$ cat src/rtl/affine_pkg.sv
// Shared widths and constants for the affine interpolation filter accumulator.
package affine_pkg;
  localparam int SAMPLE_W  = 11;
  localparam int PROD_W    = 15;
  localparam int ACC_W     = 18;
  localparam int NTAPS     = 6;
  localparam int ROUND_OFS = 32;
  localparam int SHIFT     = 6;
  localparam int SUBBLK_N  = 16;

  localparam int PAIR_W = PROD_W + 1;
  localparam int NPAIRS = NTAPS / 2;
  localparam int CNT_W  = $clog2(SUBBLK_N);

  typedef logic signed [PROD_W-1:0]   prod_t;
  typedef logic signed [PAIR_W-1:0]   pair_t;
  typedef logic signed [ACC_W-1:0]    acc_t;
  typedef logic signed [SAMPLE_W-1:0] sample_t;
endpackage

$ cat src/rtl/affine_round_clip_11.sv
// Final scaling: floor shift of the rounded accumulator, saturate to the sample range,
// or pass the integer-position sample straight through when the phase is zero.
module affine_round_clip_11
  import affine_pkg::*;
(
  input  acc_t    total,
  input  logic    bypass,
  input  sample_t center,
  output sample_t y
);

  localparam acc_t YMAX = acc_t'((1 <<< (SAMPLE_W - 1)) - 1);
  localparam acc_t YMIN = acc_t'(-(1 <<< (SAMPLE_W - 1)));

  acc_t shifted;

  always_comb begin
    shifted = total >>> SHIFT;
    if (bypass)
      y = center;
    else if (shifted > YMAX)
      y = YMAX[SAMPLE_W-1:0];
    else if (shifted < YMIN)
      y = YMIN[SAMPLE_W-1:0];
    else
      y = shifted[SAMPLE_W-1:0];
  end

endmodule

$ cat src/rtl/affine_filter_accum_11.sv
// Three-stage accumulator for six pre-multiplied taps: pair sums, rounded total,
// then shift/clip; one global advance enable stalls the whole pipe on backpressure.
module affine_filter_accum_11
  import affine_pkg::*;
(
  input  logic          clk,
  input  logic          rst,
  input  prod_t         p0,
  input  prod_t         p1,
  input  prod_t         p2,
  input  prod_t         p3,
  input  prod_t         p4,
  input  prod_t         p5,
  input  sample_t       center_in,
  input  logic [3:0]    frac_in,
  input  logic          valid_in,
  output logic          ready_in,
  output sample_t       y_out,
  output logic          valid_out,
  input  logic          ready_out,
  output logic          last_out,
  input  logic          flush
);

  logic             adv;
  logic             accept;
  prod_t            prod   [NTAPS];
  pair_t            pair_d [NPAIRS];
  acc_t             total_d;
  sample_t          y_d;

  logic             s1_valid;
  pair_t            s1_pair [NPAIRS];
  logic             s1_byp;
  sample_t          s1_center;

  logic             s2_valid;
  acc_t             s2_total;
  logic             s2_byp;
  sample_t          s2_center;

  logic [CNT_W-1:0] cnt;

  assign prod[0] = p0;
  assign prod[1] = p1;
  assign prod[2] = p2;
  assign prod[3] = p3;
  assign prod[4] = p4;
  assign prod[5] = p5;

  assign adv      = !valid_out || ready_out;
  assign ready_in = adv;
  assign accept   = valid_in && adv;
  assign last_out = valid_out && (cnt == CNT_W'(SUBBLK_N - 1));

  always_comb begin
    for (int i = 0; i < NPAIRS; i++)
      pair_d[i] = PAIR_W'(prod[2*i]) + PAIR_W'(prod[2*i+1]);
  end

  always_comb begin
    total_d = acc_t'(ROUND_OFS);
    for (int i = 0; i < NPAIRS; i++)
      total_d = total_d + ACC_W'(s1_pair[i]);
  end

  affine_round_clip_11 u_round_clip (
    .total  (s2_total),
    .bypass (s2_byp),
    .center (s2_center),
    .y      (y_d)
  );

  // Stage valids and the sub-block counter; flush wins over any acceptance.
  always_ff @(posedge clk or posedge rst) begin
    if (rst) begin
      s1_valid  <= 1'b0;
      s2_valid  <= 1'b0;
      valid_out <= 1'b0;
      cnt       <= '0;
    end else begin
      if (flush) begin
        s1_valid  <= 1'b0;
        s2_valid  <= 1'b0;
        valid_out <= 1'b0;
      end else if (adv) begin
        s1_valid  <= accept;
        s2_valid  <= s1_valid;
        valid_out <= s2_valid;
      end
      if (flush)
        cnt <= '0;
      else if (valid_out && ready_out)
        cnt <= cnt + 1'b1;
    end
  end

  // Data only moves on a real sample so idle-bus garbage never enters the pipe.
  always_ff @(posedge clk or posedge rst) begin
    if (rst) begin
      for (int i = 0; i < NPAIRS; i++)
        s1_pair[i] <= '0;
      s1_byp    <= 1'b0;
      s1_center <= '0;
      s2_total  <= '0;
      s2_byp    <= 1'b0;
      s2_center <= '0;
      y_out     <= '0;
    end else if (adv) begin
      if (accept) begin
        for (int i = 0; i < NPAIRS; i++)
          s1_pair[i] <= pair_d[i];
        s1_byp    <= (frac_in == 4'd0);
        s1_center <= center_in;
      end
      if (s1_valid) begin
        s2_total  <= total_d;
        s2_byp    <= s1_byp;
        s2_center <= s1_center;
      end
      if (s2_valid)
        y_out <= y_d;
    end
  end

endmodule

$ cat config.mk
export PLATFORM = asap7
export DESIGN_NAME = affine_filter_accum_11
export DESIGN_NICKNAME = d
export VERILOG_FILES = /design/src/rtl/affine_pkg.sv /design/src/rtl/affine_round_clip_11.sv /design/src/rtl/affine_filter_accum_11.sv
export SDC_FILE = /design/constraint.sdc
export NUM_CORES = 1
export LEC_CHECK = 0
export CAP_MARGIN = 0
export CORE_AREA = 1 1 14.2 27.5
export CORNER = WC
export CTS_BUF_LIST = BUFx16f_ASAP7_75t_R
export CTS_CLUSTER_DIAMETER = 20
export DETAILED_ROUTE_END_ITERATION = 10
export DIE_AREA = 0 0 15.2 28.5
export DONT_BUFFER_PORTS = 1
export SKIP_CTS_REPAIR_TIMING = 1
export SLEW_MARGIN = 40
export SYNTH_ARGS = -nofsm -noshare
export SYNTH_HDL_FRONTEND = slang
export SYNTH_SLANG_ARGS = --single-unit
$ cat constraint.sdc
# times in ps, capacitances in fF
create_clock -name clk -period 1120 [get_ports clk]
set_input_delay 112 -clock clk [delete_from_list [all_inputs] [get_ports clk]]
set_output_delay 112 -clock clk [all_outputs]
set_load 2 [all_outputs]
==> flow_summary.html, run 1 <==
<table>
<tr><th>Metric</th><th>Value</th></tr>
<tr><th colspan="2">Floorplan</th></tr>
<tr><td>Standard-cell rows</td><td>97</td></tr>
<tr><td>Floorplan die area</td><td>433 µm²</td></tr>
<tr><td>Top-Level Pins</td><td>124</td></tr>
<tr><td>Vert. Die Dim</td><td>28.5 µm</td></tr>
<tr><td>Initial cell density of the core</td><td>34.7%</td></tr>
<tr><td>Area of the core</td><td>344 µm²</td></tr>
<tr><td>Die span in x</td><td>15.2 µm</td></tr>
<tr><th colspan="2">Synth</th></tr>
<tr><td>Fraction of registers with async set or reset after synthesis</td><td>100%</td></tr>
<tr><td>Number of distinct library cells after synthesis</td><td>41</td></tr>
<tr><td>Sequential share of the synthesized area</td><td>32.4%</td></tr>
<tr><td>Average footprint of a synthesized cell</td><td>0.141 µm²</td></tr>
<tr><td>Synthesized cell area</td><td>119 µm²</td></tr>
<tr><td>Syn Inst Count</td><td>846</td></tr>
<tr><td>Register bit count reported by yosys</td><td>102</td></tr>
<tr><td>Synthesis Warnings</td><td>1</td></tr>
<tr><td>Ys flop type</td><td>DFFASRHQNx1_ASAP7_75t_R</td></tr>
<tr><th colspan="2">Worst setup path</th></tr>
<tr><td>Most numerous cell on the critical path</td><td>OA21x2_ASAP7_75t_R</td></tr>
<tr><td>Endpoint required time on the critical path</td><td>1154 ps</td></tr>
<tr><td>Crit path DAT</td><td>737 ps</td></tr>
<tr><td>Worst path cell trace</td><td>FAx1, XNOR2x2, OR4x1, OA211x2, OA21x2, OA21x2, OA21x2, XNOR2x2, AO21x1</td></tr>
<tr><td>Slowest Stage Delay on Critical Path</td><td>148 ps</td></tr>
<tr><td>Slowest library cell on the worst path</td><td>FAx1_ASAP7_75t_R</td></tr>
<tr><td>Critical path type</td><td>flip-flop to flip-flop</td></tr>
<tr><td>Setup crit end kind</td><td>flip-flop</td></tr>
<tr><td>Worst Setup Start Kind</td><td>flip-flop</td></tr>
<tr><td>Critical Path Fanout Max</td><td>3</td></tr>
<tr><th colspan="2">Placement</th></tr>
<tr><td>Instance area at placement</td><td>128 µm²</td></tr>
<tr><td>Count of input and output buffers</td><td>0</td></tr>
<tr><td>Detail Placement HPWL</td><td>2050 µm</td></tr>
<tr><td>Placer congestion estimate</td><td>0.577</td></tr>
<tr><th colspan="2">Drt</th></tr>
<tr><td>Detailed router's first-iteration violation count</td><td>197</td></tr>
<tr><td>DRC</td><td>0</td></tr>
<tr><td>Via-per-instance ratio</td><td>6.69</td></tr>
<tr><td>Routed wirelength normalized by instance count</td><td>2.17 µm</td></tr>
<tr><td>M4 wire length</td><td>238 µm</td></tr>
<tr><td>Total Routed Length</td><td>2460 µm</td></tr>
<tr><td>Routed via count</td><td>7591</td></tr>
<tr><td>Length of routed wiring on M2</td><td>673 µm</td></tr>
<tr><td>Number of routed nets with antenna violations</td><td>0</td></tr>
<tr><td>Detailed-router iteration count before antenna repair</td><td>4</td></tr>
<tr><td>Detail Route M3 WL</td><td>1440 µm</td></tr>
<tr><th colspan="2">Layout</th></tr>
<tr><td>Share of layout cells above drive strength 1</td><td>36.4%</td></tr>
<tr><td>Number of diodes added for antenna fixing</td><td>0</td></tr>
<tr><td>Number of nets in the layout</td><td>1069</td></tr>
<tr><td># fillers</td><td>1680</td></tr>
<tr><td>End-of-flow core utilization</td><td>38.6%</td></tr>
<tr><td>Post-route cell area</td><td>133 µm²</td></tr>
<tr><td>Area Growth Syn to Fin</td><td>11.3%</td></tr>
<tr><td>Highest-count cells in the layout ignoring fill and taps</td><td>102 x DFFASRHQNx1_ASAP7_75t_R, 102 x TIEHIx1_ASAP7_75t_R, 74 x XNOR2x2_ASAP7_75t_R, 65 x INVx1_ASAP7_75t_R, 62 x AO21x1_ASAP7_75t_R</td></tr>
<tr><th colspan="2">Global routing</th></tr>
<tr><td>Overall routing resource usage</td><td>6.93%</td></tr>
<tr><td>Wire length of the first global-routing pass</td><td>3810 µm</td></tr>
<tr><td>Vias in the first global route</td><td>7492</td></tr>
<tr><td>GRT overflow</td><td>0</td></tr>
<tr><td>Largest net degree at the start of global routing</td><td>58</td></tr>
<tr><th colspan="2">CTS</th></tr>
<tr><td>Worst-path clk slew</td><td>18 ps</td></tr>
<tr><td>Root buf cell</td><td>BUFx16f_ASAP7_75t_R</td></tr>
<tr><td>CTS Buf Count</td><td>9</td></tr>
<tr><td>H-tree levels</td><td>3</td></tr>
<tr><td>Clock sinks</td><td>102</td></tr>
<tr><td>Insertion delay to the later sink of the worst-skew pair</td><td>69 ps</td></tr>
<tr><td>Clock tree from TritonCTS</td><td>built</td></tr>
<tr><td>Clock Tree Buf Depth</td><td>2</td></tr>
<tr><th colspan="2">Power and ir drop</th></tr>
<tr><td>Static leakage</td><td>1170 nW</td></tr>
<tr><td>Worst-case vdd ir drop</td><td>1.38 mV</td></tr>
<tr><td>Power density over cell area</td><td>3340 nW/µm²</td></tr>
<tr><th colspan="2">Job</th></tr>
<tr><td>Max-cap viol count</td><td>0</td></tr>
<tr><th colspan="2">Timing</th></tr>
<tr><td>Worst slew margin relative to its limit</td><td>44.8%</td></tr>
<tr><td>Number of slew-limit violations in the final report</td><td>0</td></tr>
<tr><td>RSZ-0062 raised after global routing</td><td>no</td></tr>
<tr><td>Number of endpoints failing setup at the final stage</td><td>0</td></tr>
<tr><td>Max Clock Freq</td><td>1420 MHz</td></tr>
<tr><td>Slew of the pin with the lowest slew margin</td><td>177 ps</td></tr>
<tr><td>Hold Vio Cnt, Final</td><td>0</td></tr>
<tr><td>Setup clock skew after layout</td><td>6.02 ps</td></tr>
<tr><td>Fin Setup TNS</td><td>0 ps</td></tr>
<tr><td>Period utilization</td><td>62.7%</td></tr>
<tr><td>Tmin final</td><td>703 ps</td></tr>
<tr><th colspan="2">Status</th></tr>
<tr><td>Status</td><td>finished, final reports clean</td></tr>
<tr><th colspan="2">Worst hold path</th></tr>
<tr><td>Worst Hold Class</td><td>input port to asynchronous set/reset pin</td></tr>
</table>
## state kept, by name, indices dropped and copies added, names as in the netlist
register,flops
cnt,4
y_out,11
s1_valid,1
s2_center,11
s2_valid,1
valid_out,1
s2_total,12
s1_center,11
s1_byp,1
s1_pair,48
s2_byp,1
## final timing paths
| path | slack, ps | startpoint | end | cells past startpoint |
|---|---|---|---|---|
| min in group clk | 30 | flush | valid_out | 1 |
| hold reg to reg | 83 | y_out[4] | y_out[4] | 1 |
| max in group asynchronous | 919 | rst | s1_pair[8] | 4 |
| setup / recovery | 417 | s1_pair[19] | s2_total[10] | 9 |
| hold / removal | 28 | rst | s1_center[6] | 1 |
| setup reg to reg | 417 | s1_pair[19] | s2_total[10] | 9 |
## area by class of cell
type,instances,area (µm²),area share [%]
clock buffer,9,2.89,2.18
clock inverter,6,0.496,0.374
inverter,66,2.93,2.21
multi-input combinational,642,75.0,56.5
sequential,102,38.7,29.1
tap,194,5.66,4.26
tie,102,4.46,3.36
timing repair buffer,13,2.62,1.98
## cell families after synthesis
kind of cell,Yosys count,synth area share [%]
flip-flops,102,32.4
other,1,0.0367
buffers and inverters,101,4.66
AO/OA/AOI/OAI,237,22.8
adder cells (fa/ha/maj),52,7.13
AND/OR/NAND/NOR,249,19.0
XOR/XNOR,104,14.0
## Yosys cell counts, types with 2 or more instances
| cell type | number | area share [%] |
|---|---|---|
| NOR2x1_ASAP7_75t_R | 51 | 3.7 |
| OAI21x1_ASAP7_75t_R | 9 | 0.88 |
| OR4x1_ASAP7_75t_R | 11 | 0.94 |
| AOI21x1_ASAP7_75t_R | 27 | 2.6 |
| OA211x2_ASAP7_75t_R | 43 | 4.2 |
| FAx1_ASAP7_75t_R | 23 | 3.9 |
| OA22x2_ASAP7_75t_R | 9 | 1.1 |
| AO31x2_ASAP7_75t_R | 2 | 0.39 |
| MAJx2_ASAP7_75t_R | 29 | 3.2 |
| AO221x1_ASAP7_75t_R | 9 | 1.1 |
| AO32x1_ASAP7_75t_R | 7 | 0.68 |
| XOR2x2_ASAP7_75t_R | 30 | 4.0 |
| XNOR2x2_ASAP7_75t_R | 74 | 10 |
| OR3x1_ASAP7_75t_R | 16 | 1.2 |
| AOI211x1_ASAP7_75t_R | 2 | 0.29 |
| DFFASRHQNx1_ASAP7_75t_R | 102 | 32 |
| AND2x2_ASAP7_75t_R | 49 | 3.6 |
| AO21x1_ASAP7_75t_R | 62 | 4.5 |
| AO22x1_ASAP7_75t_R | 14 | 1.5 |
| NOR3x1_ASAP7_75t_R | 3 | 0.40 |
| AND3x1_ASAP7_75t_R | 20 | 1.5 |
| INVx1_ASAP7_75t_R | 66 | 2.4 |
| BUFx2_ASAP7_75t_R | 32 | 2.0 |
| OR5x1_ASAP7_75t_R | 4 | 0.39 |
| OA31x2_ASAP7_75t_R | 4 | 0.73 |
| OR5x2_ASAP7_75t_R | 2 | 0.22 |
| AOI221x1_ASAP7_75t_R | 4 | 0.68 |
| AND4x1_ASAP7_75t_R | 4 | 0.34 |
| NAND3x1_ASAP7_75t_R | 2 | 0.27 |
| OA21x2_ASAP7_75t_R | 43 | 3.7 |
| NAND2x1_ASAP7_75t_R | 60 | 4.4 |
| OR2x2_ASAP7_75t_R | 24 | 1.8 |
## power by group
group | internal [mW] | switching, mW | leakage (nW)
registers | 0.102 | 0.0188 | 255
clock network | 0.0451 | 0.0329 | 71.4
logic | 0.137 | 0.106 | 846
## per-stage QoR
stage               power (mW)  hold slack (ps)  instances  setup slack, ps
finish                   0.443             27.6       1134              417
global route             0.460             25.1       1134              408
CTS                      0.446             25.4       1129              418
detailed placement       0.367             82.5       1114              353
global placement         0.365             82.2       1110              353
floorplan                0.346             78.1        947              374
## metal layers
| layer | vias up | share of wire, % | track usage, % |
|---|---|---|---|
| M6 | 0 | 0 | 0 |
| M2 | 4268 | 27 | 11.1 |
| M5 | 0 | 4.2 | 2.38 |
| M4 | 65 | 9.7 | 3.23 |
| M3 | 312 | 59 | 16.6 |
| M7 | - | 0 | 0 |
| M1 | 2946 | - | - |
## worst max-delay path: cells and delay by family, from the launching register on
| kind | cells | cell delay (ps) |
|---|---|---|
| AO/OA/AOI/OAI | 5 | 217 |
| adder cells (fa/ha/maj) | 1 | 148 |
| XOR/XNOR | 2 | 127 |
| flip-flops | 1 | 116 |
| AND/OR/NAND/NOR | 1 | 58 |
(Power assumes the default switching activity.)
==> inputs of run 2 (changes only) <==
- ABC_AREA: not set -> 1
- CORE_AREA: 1 1 14.2 27.5 -> 1 1 14 27
- DIE_AREA: 0 0 15.2 28.5 -> 0 0 15 28
- clock period: 1120 -> 720 ps (I/O delays scaled with it)
==> flow_summary.html, run 2 <==
<table>
<tr><th>Metric</th><th>Value</th></tr>
<tr><th colspan="2">Status</th></tr>
<tr><td>Status</td><td>finished, final reports clean (unchanged)</td></tr>
<tr><th colspan="2">Layout</th></tr>
<tr><td>Largest registers</td><td>s1_pair (48), s2_total (12) (unchanged)</td></tr>
<tr><td>Most common cell after layout, fill and taps aside</td><td>AO21x1_ASAP7_75t_R</td></tr>
<tr><td>Flip-flop count of the largest register, all copies and words added</td><td>48 (unchanged)</td></tr>
<tr><td>Area Growth Syn to Fin</td><td>11.6% (was 11.3%)</td></tr>
<tr><td>Number of diodes added for antenna fixing</td><td>0 (unchanged)</td></tr>
<tr><td>Top reg by flops</td><td>s1_pair (unchanged)</td></tr>
<tr><td>Share of layout cells above drive strength 1</td><td>21.9% (was 36.4%)</td></tr>
<tr><td>Highest-count cells in the layout ignoring fill and taps</td><td>123 x AO21x1_ASAP7_75t_R, 117 x NOR2x1_ASAP7_75t_R, 109 x INVx1_ASAP7_75t_R, 102 x DFFASRHQNx1_ASAP7_75t_R, 102 x TIEHIx1_ASAP7_75t_R (was 102 x DFFASRHQNx1_ASAP7_75t_R, 102 x TIEHIx1_ASAP7_75t_R, 74 x XNOR2x2_ASAP7_75t_R, 65 x INVx1_ASAP7_75t_R, 62 x AO21x1_ASAP7_75t_R)</td></tr>
<tr><td>Number of nets in the layout</td><td>1113 (was 1069)</td></tr>
<tr><td>Filler-free cell count of the finished design</td><td>1177 (was 1134)</td></tr>
<tr><td>Post-route cell area</td><td>129 µm² (was 133 µm²)</td></tr>
<tr><th colspan="2">Synth</th></tr>
<tr><td>Xor and xnor fraction of the mapped netlist area</td><td>10.1% (was 14.0%)</td></tr>
<tr><td>Average footprint of a synthesized cell</td><td>0.131 µm² (was 0.141 µm²)</td></tr>
<tr><td>Synthesized cell area</td><td>115 µm² (was 119 µm²)</td></tr>
<tr><td>Largest cells by area after synthesis</td><td>DFFASRHQNx1_ASAP7_75t_R 34%, AO21x1_ASAP7_75t_R 9.3%, NOR2x1_ASAP7_75t_R 8.9% (was DFFASRHQNx1_ASAP7_75t_R 32%, XNOR2x2_ASAP7_75t_R 10%, AO21x1_ASAP7_75t_R 4.5%)</td></tr>
<tr><td>Synthesis Warnings</td><td>1 (unchanged)</td></tr>
<tr><td>Post-synth top area share</td><td>33.5% (was 32.4%)</td></tr>
<tr><td>Main combinational cell family by area after synthesis</td><td>compound AO/OA/AOI/OAI gates (unchanged)</td></tr>
<tr><td>Adder-cell share of the synthesized area</td><td>4.98% (was 7.13%)</td></tr>
<tr><td>Compound-Gate Fraction of Synth Area</td><td>23.3% (was 22.8%)</td></tr>
<tr><td>Ys flop type</td><td>DFFASRHQNx1_ASAP7_75t_R (unchanged)</td></tr>
<tr><td>Register bit count reported by yosys</td><td>102 (unchanged)</td></tr>
<tr><td>Post-synthesis cell type with the largest combined area</td><td>DFFASRHQNx1_ASAP7_75t_R (unchanged)</td></tr>
<tr><td>Number of distinct library cells after synthesis</td><td>35 (was 41)</td></tr>
<tr><td>Syn Inst Count</td><td>881 (was 846)</td></tr>
<tr><td>Sequential share of the synthesized area</td><td>33.5% (was 32.4%)</td></tr>
<tr><td>Synthesized-area fraction occupied by and/or/nand/nor cells</td><td>22.0% (was 19.0%)</td></tr>
<tr><td>Fraction of registers with async set or reset after synthesis</td><td>100% (unchanged)</td></tr>
<tr><td>Most repeated cell in the gate-level netlist after synthesis</td><td>AO21x1_ASAP7_75t_R (was DFFASRHQNx1_ASAP7_75t_R)</td></tr>
<tr><td>Top post-synthesis cells by count</td><td>123 x AO21x1_ASAP7_75t_R, 117 x NOR2x1_ASAP7_75t_R, 112 x INVx1_ASAP7_75t_R (was 102 x DFFASRHQNx1_ASAP7_75t_R, 74 x XNOR2x2_ASAP7_75t_R, 66 x INVx1_ASAP7_75t_R)</td></tr>
<tr><th colspan="2">Worst setup path</th></tr>
<tr><td>Number of buffers and inverters on the critical path</td><td>3 (was 0)</td></tr>
<tr><td>Critical Path Fanout Max</td><td>4 (was 3)</td></tr>
<tr><td>Slowest library cell on the worst path</td><td>FAx1_ASAP7_75t_R (unchanged)</td></tr>
<tr><td>Worst Setup Start Kind</td><td>flip-flop (unchanged)</td></tr>
<tr><td>Critical path type</td><td>flip-flop to flip-flop (unchanged)</td></tr>
<tr><td>Crit path DAT</td><td>675 ps (was 737 ps)</td></tr>
<tr><td>Setup crit end kind</td><td>flip-flop (unchanged)</td></tr>
<tr><td>Slowest Stage Delay on Critical Path</td><td>139 ps (was 148 ps)</td></tr>
<tr><td>Most numerous cell on the critical path</td><td>NOR2x1_ASAP7_75t_R (was OA21x2_ASAP7_75t_R)</td></tr>
<tr><td>Endpoint required time on the critical path</td><td>752 ps (was 1154 ps)</td></tr>
<tr><td>Worst path cell trace</td><td>FAx1, XNOR2x1, NOR2x1, INVx1, NAND2x1, INVx1, NAND2x1, NOR2x1, OAI21x1, NOR2x1, INVx1, AOI21x1, NOR2x1, OAI21x1 (was FAx1, XNOR2x2, OR4x1, OA211x2, OA21x2, OA21x2, OA21x2, XNOR2x2, AO21x1)</td></tr>
<tr><td>Worst path top cell family by delay</td><td>simple AND/OR/NAND/NOR gates (was compound AO/OA/AOI/OAI gates)</td></tr>
<tr><th colspan="2">Global routing</th></tr>
<tr><td>Vias in the first global route</td><td>7154 (was 7492)</td></tr>
<tr><td>Wire length of the first global-routing pass</td><td>3600 µm (was 3810 µm)</td></tr>
<tr><td>Overall routing resource usage</td><td>6.66% (was 6.93%)</td></tr>
<tr><td>Largest net degree at the start of global routing</td><td>71 (was 58)</td></tr>
<tr><td>GRT overflow</td><td>0 (unchanged)</td></tr>
<tr><th colspan="2">Drt</th></tr>
<tr><td>M4 wire length</td><td>225 µm (was 238 µm)</td></tr>
<tr><td>Via-per-instance ratio</td><td>6.25 (was 6.69)</td></tr>
<tr><td>Routed via count</td><td>7356 (was 7591)</td></tr>
<tr><td>Length of routed wiring on M2</td><td>801 µm (was 673 µm)</td></tr>
<tr><td>Routed wirelength normalized by instance count</td><td>1.90 µm (was 2.17 µm)</td></tr>
<tr><td>Detailed router's first-iteration violation count</td><td>109 (was 197)</td></tr>
<tr><td>Total Routed Length</td><td>2230 µm (was 2460 µm)</td></tr>
<tr><td>Number of routed nets with antenna violations</td><td>0 (unchanged)</td></tr>
<tr><td>Detail Route M3 WL</td><td>1140 µm (was 1440 µm)</td></tr>
<tr><td>Detailed-router iteration count before antenna repair</td><td>3 (was 4)</td></tr>
<tr><td>DRC</td><td>0 (unchanged)</td></tr>
<tr><th colspan="2">Floorplan</th></tr>
<tr><td>Initial cell density of the core</td><td>34.3% (was 34.7%)</td></tr>
<tr><td>Die span in x</td><td>15 µm (was 15.2 µm)</td></tr>
<tr><td>Top-Level Pins</td><td>124 (unchanged)</td></tr>
<tr><td>Standard-cell rows</td><td>96 (was 97)</td></tr>
<tr><td>Area of the core</td><td>336 µm² (was 344 µm²)</td></tr>
<tr><td>Vert. Die Dim</td><td>28 µm (was 28.5 µm)</td></tr>
<tr><td>Floorplan die area</td><td>420 µm² (was 433 µm²)</td></tr>
<tr><th colspan="2">Power and ir drop</th></tr>
<tr><td>Post-layout total power</td><td>0.670 mW (was 0.443 mW)</td></tr>
<tr><td>Worst-case vdd ir drop</td><td>2.00 mV (was 1.38 mV)</td></tr>
<tr><td>Power density over cell area</td><td>5210 nW/µm² (was 3340 nW/µm²)</td></tr>
<tr><td>Static leakage</td><td>1120 nW (was 1170 nW)</td></tr>
<tr><th colspan="2">CTS</th></tr>
<tr><td>H-tree levels</td><td>3 (unchanged)</td></tr>
<tr><td>CTS Buf Count</td><td>9 (unchanged)</td></tr>
<tr><td>Insertion delay to the later sink of the worst-skew pair</td><td>69 ps (about the same)</td></tr>
<tr><td>Root buf cell</td><td>BUFx16f_ASAP7_75t_R (unchanged)</td></tr>
<tr><td>Clock Tree Buf Depth</td><td>2 (unchanged)</td></tr>
<tr><td>Clock tree from TritonCTS</td><td>built (unchanged)</td></tr>
<tr><td>Worst-path clk slew</td><td>18 ps (about the same)</td></tr>
<tr><td>Clock sinks</td><td>102 (unchanged)</td></tr>
<tr><th colspan="2">Timing</th></tr>
<tr><td>Smallest hold slack</td><td>8.19 ps (was 27.6 ps)</td></tr>
<tr><td>Number of slew-limit violations in the final report</td><td>0 (unchanged)</td></tr>
<tr><td>Max Clock Freq</td><td>1560 MHz (was 1420 MHz)</td></tr>
<tr><td>Setup clock skew after layout</td><td>5.54 ps (was 6.02 ps)</td></tr>
<tr><td>Number of endpoints failing setup at the final stage</td><td>0 (unchanged)</td></tr>
<tr><td>Tmin final</td><td>643 ps (was 703 ps)</td></tr>
<tr><td>Hold Vio Cnt, Final</td><td>0 (unchanged)</td></tr>
<tr><td>Worst slew margin relative to its limit</td><td>45.2% (was 44.8%)</td></tr>
<tr><td>Slew of the pin with the lowest slew margin</td><td>175 ps (was 177 ps)</td></tr>
<tr><td>Period utilization</td><td>89.3% (was 62.7%)</td></tr>
<tr><td>Fin Setup TNS</td><td>0 ps (unchanged)</td></tr>
<tr><td>RSZ-0062 raised after global routing</td><td>no (unchanged)</td></tr>
<tr><th colspan="2">Placement</th></tr>
<tr><td>Detail Placement HPWL</td><td>1830 µm (was 2050 µm)</td></tr>
<tr><td>Instance area at placement</td><td>124 µm² (was 128 µm²)</td></tr>
<tr><td>Placer congestion estimate</td><td>0.569 (was 0.577)</td></tr>
<tr><td>Count of input and output buffers</td><td>0 (unchanged)</td></tr>
<tr><td>Number of cells in the design after placement</td><td>1156 (was 1114)</td></tr>
<tr><th colspan="2">Job</th></tr>
<tr><td>Max-cap viol count</td><td>0 (unchanged)</td></tr>
<tr><th colspan="2">Worst hold path</th></tr>
<tr><td>Worst Hold Class</td><td>input port to flip-flop (was input port to asynchronous set/reset pin)</td></tr>
</table>
-- run 2: changes by cell type in the layout (fill, tap and decap cells not counted), moves of 12 or more --
cell	before	now
MAJx2_ASAP7_75t_R	29	8
AND2x2_ASAP7_75t_R	49	62
AO21x1_ASAP7_75t_R	62	123
AO22x1_ASAP7_75t_R	14	1
XOR2x2_ASAP7_75t_R	30	48
INVx1_ASAP7_75t_R	65	109
OA21x2_ASAP7_75t_R	43	31
XNOR2x2_ASAP7_75t_R	74	19
OR2x2_ASAP7_75t_R	24	10
NOR2x1_ASAP7_75t_R	51	117
OA211x2_ASAP7_75t_R	43	2
OAI21x1_ASAP7_75t_R	9	47
-- run 2: worst paths after layout --
check	startpoint	end	slack [ps]	cells past startpoint
hold / removal	center_in[0]	s1_center[0]	8	1
setup reg to reg	s1_pair[24]	s2_total[16]	77	14
min in group asynchronous	rst	s1_center[4]	16	2
setup / recovery	s1_pair[24]	s2_total[16]	77	14
max in group asynchronous	rst	s1_pair[43]	582	3
hold reg to reg	s1_center[0]	s2_center[0]	83	1
-- run 2: area by class of cell --
type | instances | area [µm²]
multi-input combinational | 640 | 69.6
timing repair buffer | 10 | 1.84
clock buffer | 9 | 2.89
inverter | 115 | 5.18
tap | 192 | 5.60
clock inverter | 7 | 0.496
sequential | 102 | 38.7
fill | 1633 | 207
tie | 102 | 4.46
-- run 2: per-layer routing --
layer	global-route usage (%)	vias to the layer above	share of wire [%]
M6	0	0	0
M7	0	-	0
M2	14.0	4105	36
M4	2.80	47	10
M3	13.8	328	51
M1	-	2876	-
M5	1.99	0	3.0
-- run 2: worst register-to-register path, delay by kind of cell, from the launching register on --
family | cells | stage delay [ps]
AND/OR/NAND/NOR | 6 | 160
adder cells (fa/ha/maj) | 1 | 140
AO/OA/AOI/OAI | 3 | 62
XOR/XNOR | 1 | 69
flip-flops | 1 | 109
buffers and inverters | 3 | 69
-- run 2: cells by family after synthesis --
family	after synthesis
adder cells (fa/ha/maj)	31
other	1
buffers and inverters	138
AND/OR/NAND/NOR	278
AO/OA/AOI/OAI	259
flip-flops	102
XOR/XNOR	72
-- run 2: report_power, final --
group	leakage, nW	switching, mW	internal (mW)
Clock	70.7	0.0513	0.0699
Sequential	240	0.0274	0.153
Combinational	810	0.197	0.171
-- run 2: metrics by stage --
step                util [%]  setup slack, ps
floorplan                  -              109
global placement        36.9             80.0
detailed placement      36.9             76.8
CTS                     37.9             75.2
global route            38.3             38.5
finish                  38.3             77.0
==> inputs of run 3 (changes only) <==
- CELL_PAD_IN_SITES_DETAIL_PLACEMENT: not set -> 1
- CELL_PAD_IN_SITES_GLOBAL_PLACEMENT: not set -> 1
- PLACE_DENSITY_LB_ADDON: not set -> 0.1
==> flow_summary.html, run 3 (synthesized netlist as in run 2, its figures left out) <==
<table>
<tr><th>Metric</th><th>Value</th></tr>
<tr><th colspan="2">Timing</th></tr>
<tr><td>Number of slew-limit violations in the final report</td><td>0 (unchanged)</td></tr>
<tr><td>Period utilization</td><td>90.5% (was 89.3%)</td></tr>
<tr><td>Slew of the pin with the lowest slew margin</td><td>190 ps (was 175 ps)</td></tr>
<tr><td>Hold Vio Cnt, Final</td><td>0 (unchanged)</td></tr>
<tr><td>Fin Setup TNS</td><td>0 ps (unchanged)</td></tr>
<tr><td>Number of endpoints failing setup at the final stage</td><td>0 (unchanged)</td></tr>
<tr><td>Tmin final</td><td>652 ps (was 643 ps)</td></tr>
<tr><td>RSZ-0062 raised after global routing</td><td>no (unchanged)</td></tr>
<tr><td>Max Clock Freq</td><td>1530 MHz (was 1560 MHz)</td></tr>
<tr><td>Smallest hold slack</td><td>6.92 ps (was 8.19 ps)</td></tr>
<tr><td>Setup clock skew after layout</td><td>5.27 ps (was 5.54 ps)</td></tr>
<tr><td>Worst slew margin relative to its limit</td><td>40.5% (was 45.2%)</td></tr>
<tr><th colspan="2">CTS</th></tr>
<tr><td>Root buf cell</td><td>BUFx16f_ASAP7_75t_R (unchanged)</td></tr>
<tr><td>Worst-path clk slew</td><td>19 ps (was 18 ps)</td></tr>
<tr><td>Clock Tree Buf Depth</td><td>2 (unchanged)</td></tr>
<tr><td>CTS Buf Count</td><td>9 (unchanged)</td></tr>
<tr><td>Clock sinks</td><td>102 (unchanged)</td></tr>
<tr><td>Clock tree from TritonCTS</td><td>built (unchanged)</td></tr>
<tr><td>H-tree levels</td><td>3 (unchanged)</td></tr>
<tr><td>Insertion delay to the later sink of the worst-skew pair</td><td>69 ps (about the same)</td></tr>
<tr><th colspan="2">Layout</th></tr>
<tr><td>Flip-flop count of the largest register, all copies and words added</td><td>48 (unchanged)</td></tr>
<tr><td>Area of the multi-input gates</td><td>69.6 µm² (unchanged)</td></tr>
<tr><td>Largest registers</td><td>s1_pair (48), s2_total (12) (unchanged)</td></tr>
<tr><td>Highest-count cells in the layout ignoring fill and taps</td><td>123 x AO21x1_ASAP7_75t_R, 117 x NOR2x1_ASAP7_75t_R, 108 x INVx1_ASAP7_75t_R, 102 x DFFASRHQNx1_ASAP7_75t_R, 102 x TIEHIx1_ASAP7_75t_R (was 123 x AO21x1_ASAP7_75t_R, 117 x NOR2x1_ASAP7_75t_R, 109 x INVx1_ASAP7_75t_R, 102 x DFFASRHQNx1_ASAP7_75t_R, 102 x TIEHIx1_ASAP7_75t_R)</td></tr>
<tr><td>Share of layout cells above drive strength 1</td><td>22.1% (was 21.9%)</td></tr>
<tr><td>Flip-flop and latch area</td><td>38.7 µm² (unchanged)</td></tr>
<tr><td>Area Growth Syn to Fin</td><td>11.7% (was 11.6%)</td></tr>
<tr><td>Top reg by flops</td><td>s1_pair (unchanged)</td></tr>
<tr><td>Number of diodes added for antenna fixing</td><td>0 (unchanged)</td></tr>
<tr><td>End-of-flow core utilization</td><td>38.3% (about the same)</td></tr>
<tr><td>Most common cell after layout, fill and taps aside</td><td>AO21x1_ASAP7_75t_R (unchanged)</td></tr>
<tr><td>Number of nets in the layout</td><td>1115 (was 1113)</td></tr>
<tr><td># fillers</td><td>2053 (was 1633)</td></tr>
<tr><th colspan="2">Worst hold path</th></tr>
<tr><td>Worst Hold Class</td><td>input port to flip-flop (unchanged)</td></tr>
<tr><th colspan="2">Floorplan</th></tr>
<tr><td>Floorplan die area</td><td>420 µm² (unchanged)</td></tr>
<tr><td>Die span in x</td><td>15 µm (unchanged)</td></tr>
<tr><td>Top-Level Pins</td><td>124 (unchanged)</td></tr>
<tr><td>Vert. Die Dim</td><td>28 µm (unchanged)</td></tr>
<tr><td>Area of the core</td><td>336 µm² (unchanged)</td></tr>
<tr><td>Standard-cell rows</td><td>96 (unchanged)</td></tr>
<tr><td>Initial cell density of the core</td><td>34.3% (unchanged)</td></tr>
<tr><th colspan="2">Placement</th></tr>
<tr><td>Placer congestion estimate</td><td>0.561 (was 0.569)</td></tr>
<tr><td>Detail Placement HPWL</td><td>1940 µm (was 1830 µm)</td></tr>
<tr><td>Count of input and output buffers</td><td>0 (unchanged)</td></tr>
<tr><th colspan="2">Drt</th></tr>
<tr><td>Detailed router's first-iteration violation count</td><td>131 (was 109)</td></tr>
<tr><td>Via-per-instance ratio</td><td>6.14 (was 6.25)</td></tr>
<tr><td>Routed wirelength normalized by instance count</td><td>2.02 µm (was 1.90 µm)</td></tr>
<tr><td>M4 wire length</td><td>162 µm (was 225 µm)</td></tr>
<tr><td>Detail Route M3 WL</td><td>1230 µm (was 1140 µm)</td></tr>
<tr><td>Routed via count</td><td>7236 (was 7356)</td></tr>
<tr><td>Total Routed Length</td><td>2380 µm (was 2230 µm)</td></tr>
<tr><td>DRC</td><td>0 (unchanged)</td></tr>
<tr><td>Length of routed wiring on M2</td><td>888 µm (was 801 µm)</td></tr>
<tr><td>Detailed-router iteration count before antenna repair</td><td>4 (was 3)</td></tr>
<tr><td>Number of routed nets with antenna violations</td><td>0 (unchanged)</td></tr>
<tr><th colspan="2">Job</th></tr>
<tr><td>Max-cap viol count</td><td>0 (unchanged)</td></tr>
<tr><th colspan="2">Worst setup path</th></tr>
<tr><td>Critical path type</td><td>flip-flop to flip-flop (unchanged)</td></tr>
<tr><td>Setup crit end kind</td><td>flip-flop (unchanged)</td></tr>
<tr><td>Worst Setup Start Kind</td><td>flip-flop (unchanged)</td></tr>
<tr><td>Endpoint required time on the critical path</td><td>753 ps (was 752 ps)</td></tr>
<tr><td>Critical Path Fanout Max</td><td>4 (unchanged)</td></tr>
<tr><td>Crit path DAT</td><td>685 ps (was 675 ps)</td></tr>
<tr><th colspan="2">Global routing</th></tr>
<tr><td>Vias in the first global route</td><td>7444 (was 7154)</td></tr>
<tr><td>Overall routing resource usage</td><td>7.16% (was 6.66%)</td></tr>
<tr><td>Wire length of the first global-routing pass</td><td>3830 µm (was 3600 µm)</td></tr>
<tr><td>Largest net degree at the start of global routing</td><td>59 (was 71)</td></tr>
<tr><td>GRT overflow</td><td>0 (unchanged)</td></tr>
<tr><th colspan="2">Power and ir drop</th></tr>
<tr><td>Worst-case vdd ir drop</td><td>1.75 mV (was 2.00 mV)</td></tr>
<tr><td>Static leakage</td><td>1120 nW (about the same)</td></tr>
<tr><td>Post-layout total power</td><td>0.677 mW (was 0.670 mW)</td></tr>
<tr><td>Power density over cell area</td><td>5260 nW/µm² (was 5210 nW/µm²)</td></tr>
<tr><th colspan="2">Status</th></tr>
<tr><td>Status</td><td>finished, final reports clean (unchanged)</td></tr>
</table>
[run 3: metal layers]
metal  vias up  GRT usage, %  part of all wire [%]
M1        2880             -                     -
M2        4065          14.7                    37
M3         235          15.1                    52
M4          56          2.18                   6.8
M5           0          2.87                   3.9
M6           0             0                     0
M7           -             0                     0
[run 3: through the flow]
step	setup slack, ps	cells	instance area [µm²]
after global routing	37.6	1178	129
final	68.1	1178	129
after detailed placement	67.3	1159	124
after floorplan	109	982	120
after global placement	80.3	1157	124
after CTS	65.9	1174	128
[run 3: final timing paths]
path	from	end	slack (ps)	cells past startpoint
setup / recovery	s1_pair[24]	s2_total[16]	68	14
hold / removal	center_in[3]	s1_center[3]	7	1
setup reg to reg	s1_pair[24]	s2_total[16]	68	14
hold reg to reg	s1_center[1]	s2_center[1]	82	1
max in group asynchronous	rst	s1_pair[22]	515	2
min in group asynchronous	rst	s1_center[4]	9	1
[run 3: power by group]
part / internal (mW) / leakage, nW / total (mW) / switching (mW)
combinational: 0.172 / 811 / 0.373 / 0.201
clock: 0.0699 / 70.7 / 0.123 / 0.0528
sequential: 0.153 / 240 / 0.181 / 0.0277
total: 0.394 / 1120 / 0.677 / 0.281
[run 3: cell type report]
| type | instances | area share [%] |
|---|---|---|
| clock buffer | 9 | 2.24 |
| clock inverter | 6 | 0.362 |
| inverter | 115 | 4.01 |
| multi-input combinational | 640 | 54.0 |
| sequential | 102 | 30.0 |
| tap | 192 | 4.35 |
| tie | 102 | 3.47 |
| timing repair buffer | 12 | 1.51 |
[run 3: worst max-delay path, stage by stage (launching register included)]
cell	delay, ps
DFFASRHQNx1_ASAP7_75t_R	109
FAx1_ASAP7_75t_R	141
XNOR2x1_ASAP7_75t_R	69
NOR2x1_ASAP7_75t_R	36
INVx1_ASAP7_75t_R	28
NAND2x1_ASAP7_75t_R	30
INVx1_ASAP7_75t_R	22
NAND2x1_ASAP7_75t_R	22
NOR2x1_ASAP7_75t_R	22
OAI21x1_ASAP7_75t_R	25
NOR2x1_ASAP7_75t_R	28
INVx1_ASAP7_75t_R	20
AOI21x1_ASAP7_75t_R	20
NOR2x1_ASAP7_75t_R	25
OAI21x1_ASAP7_75t_R	19
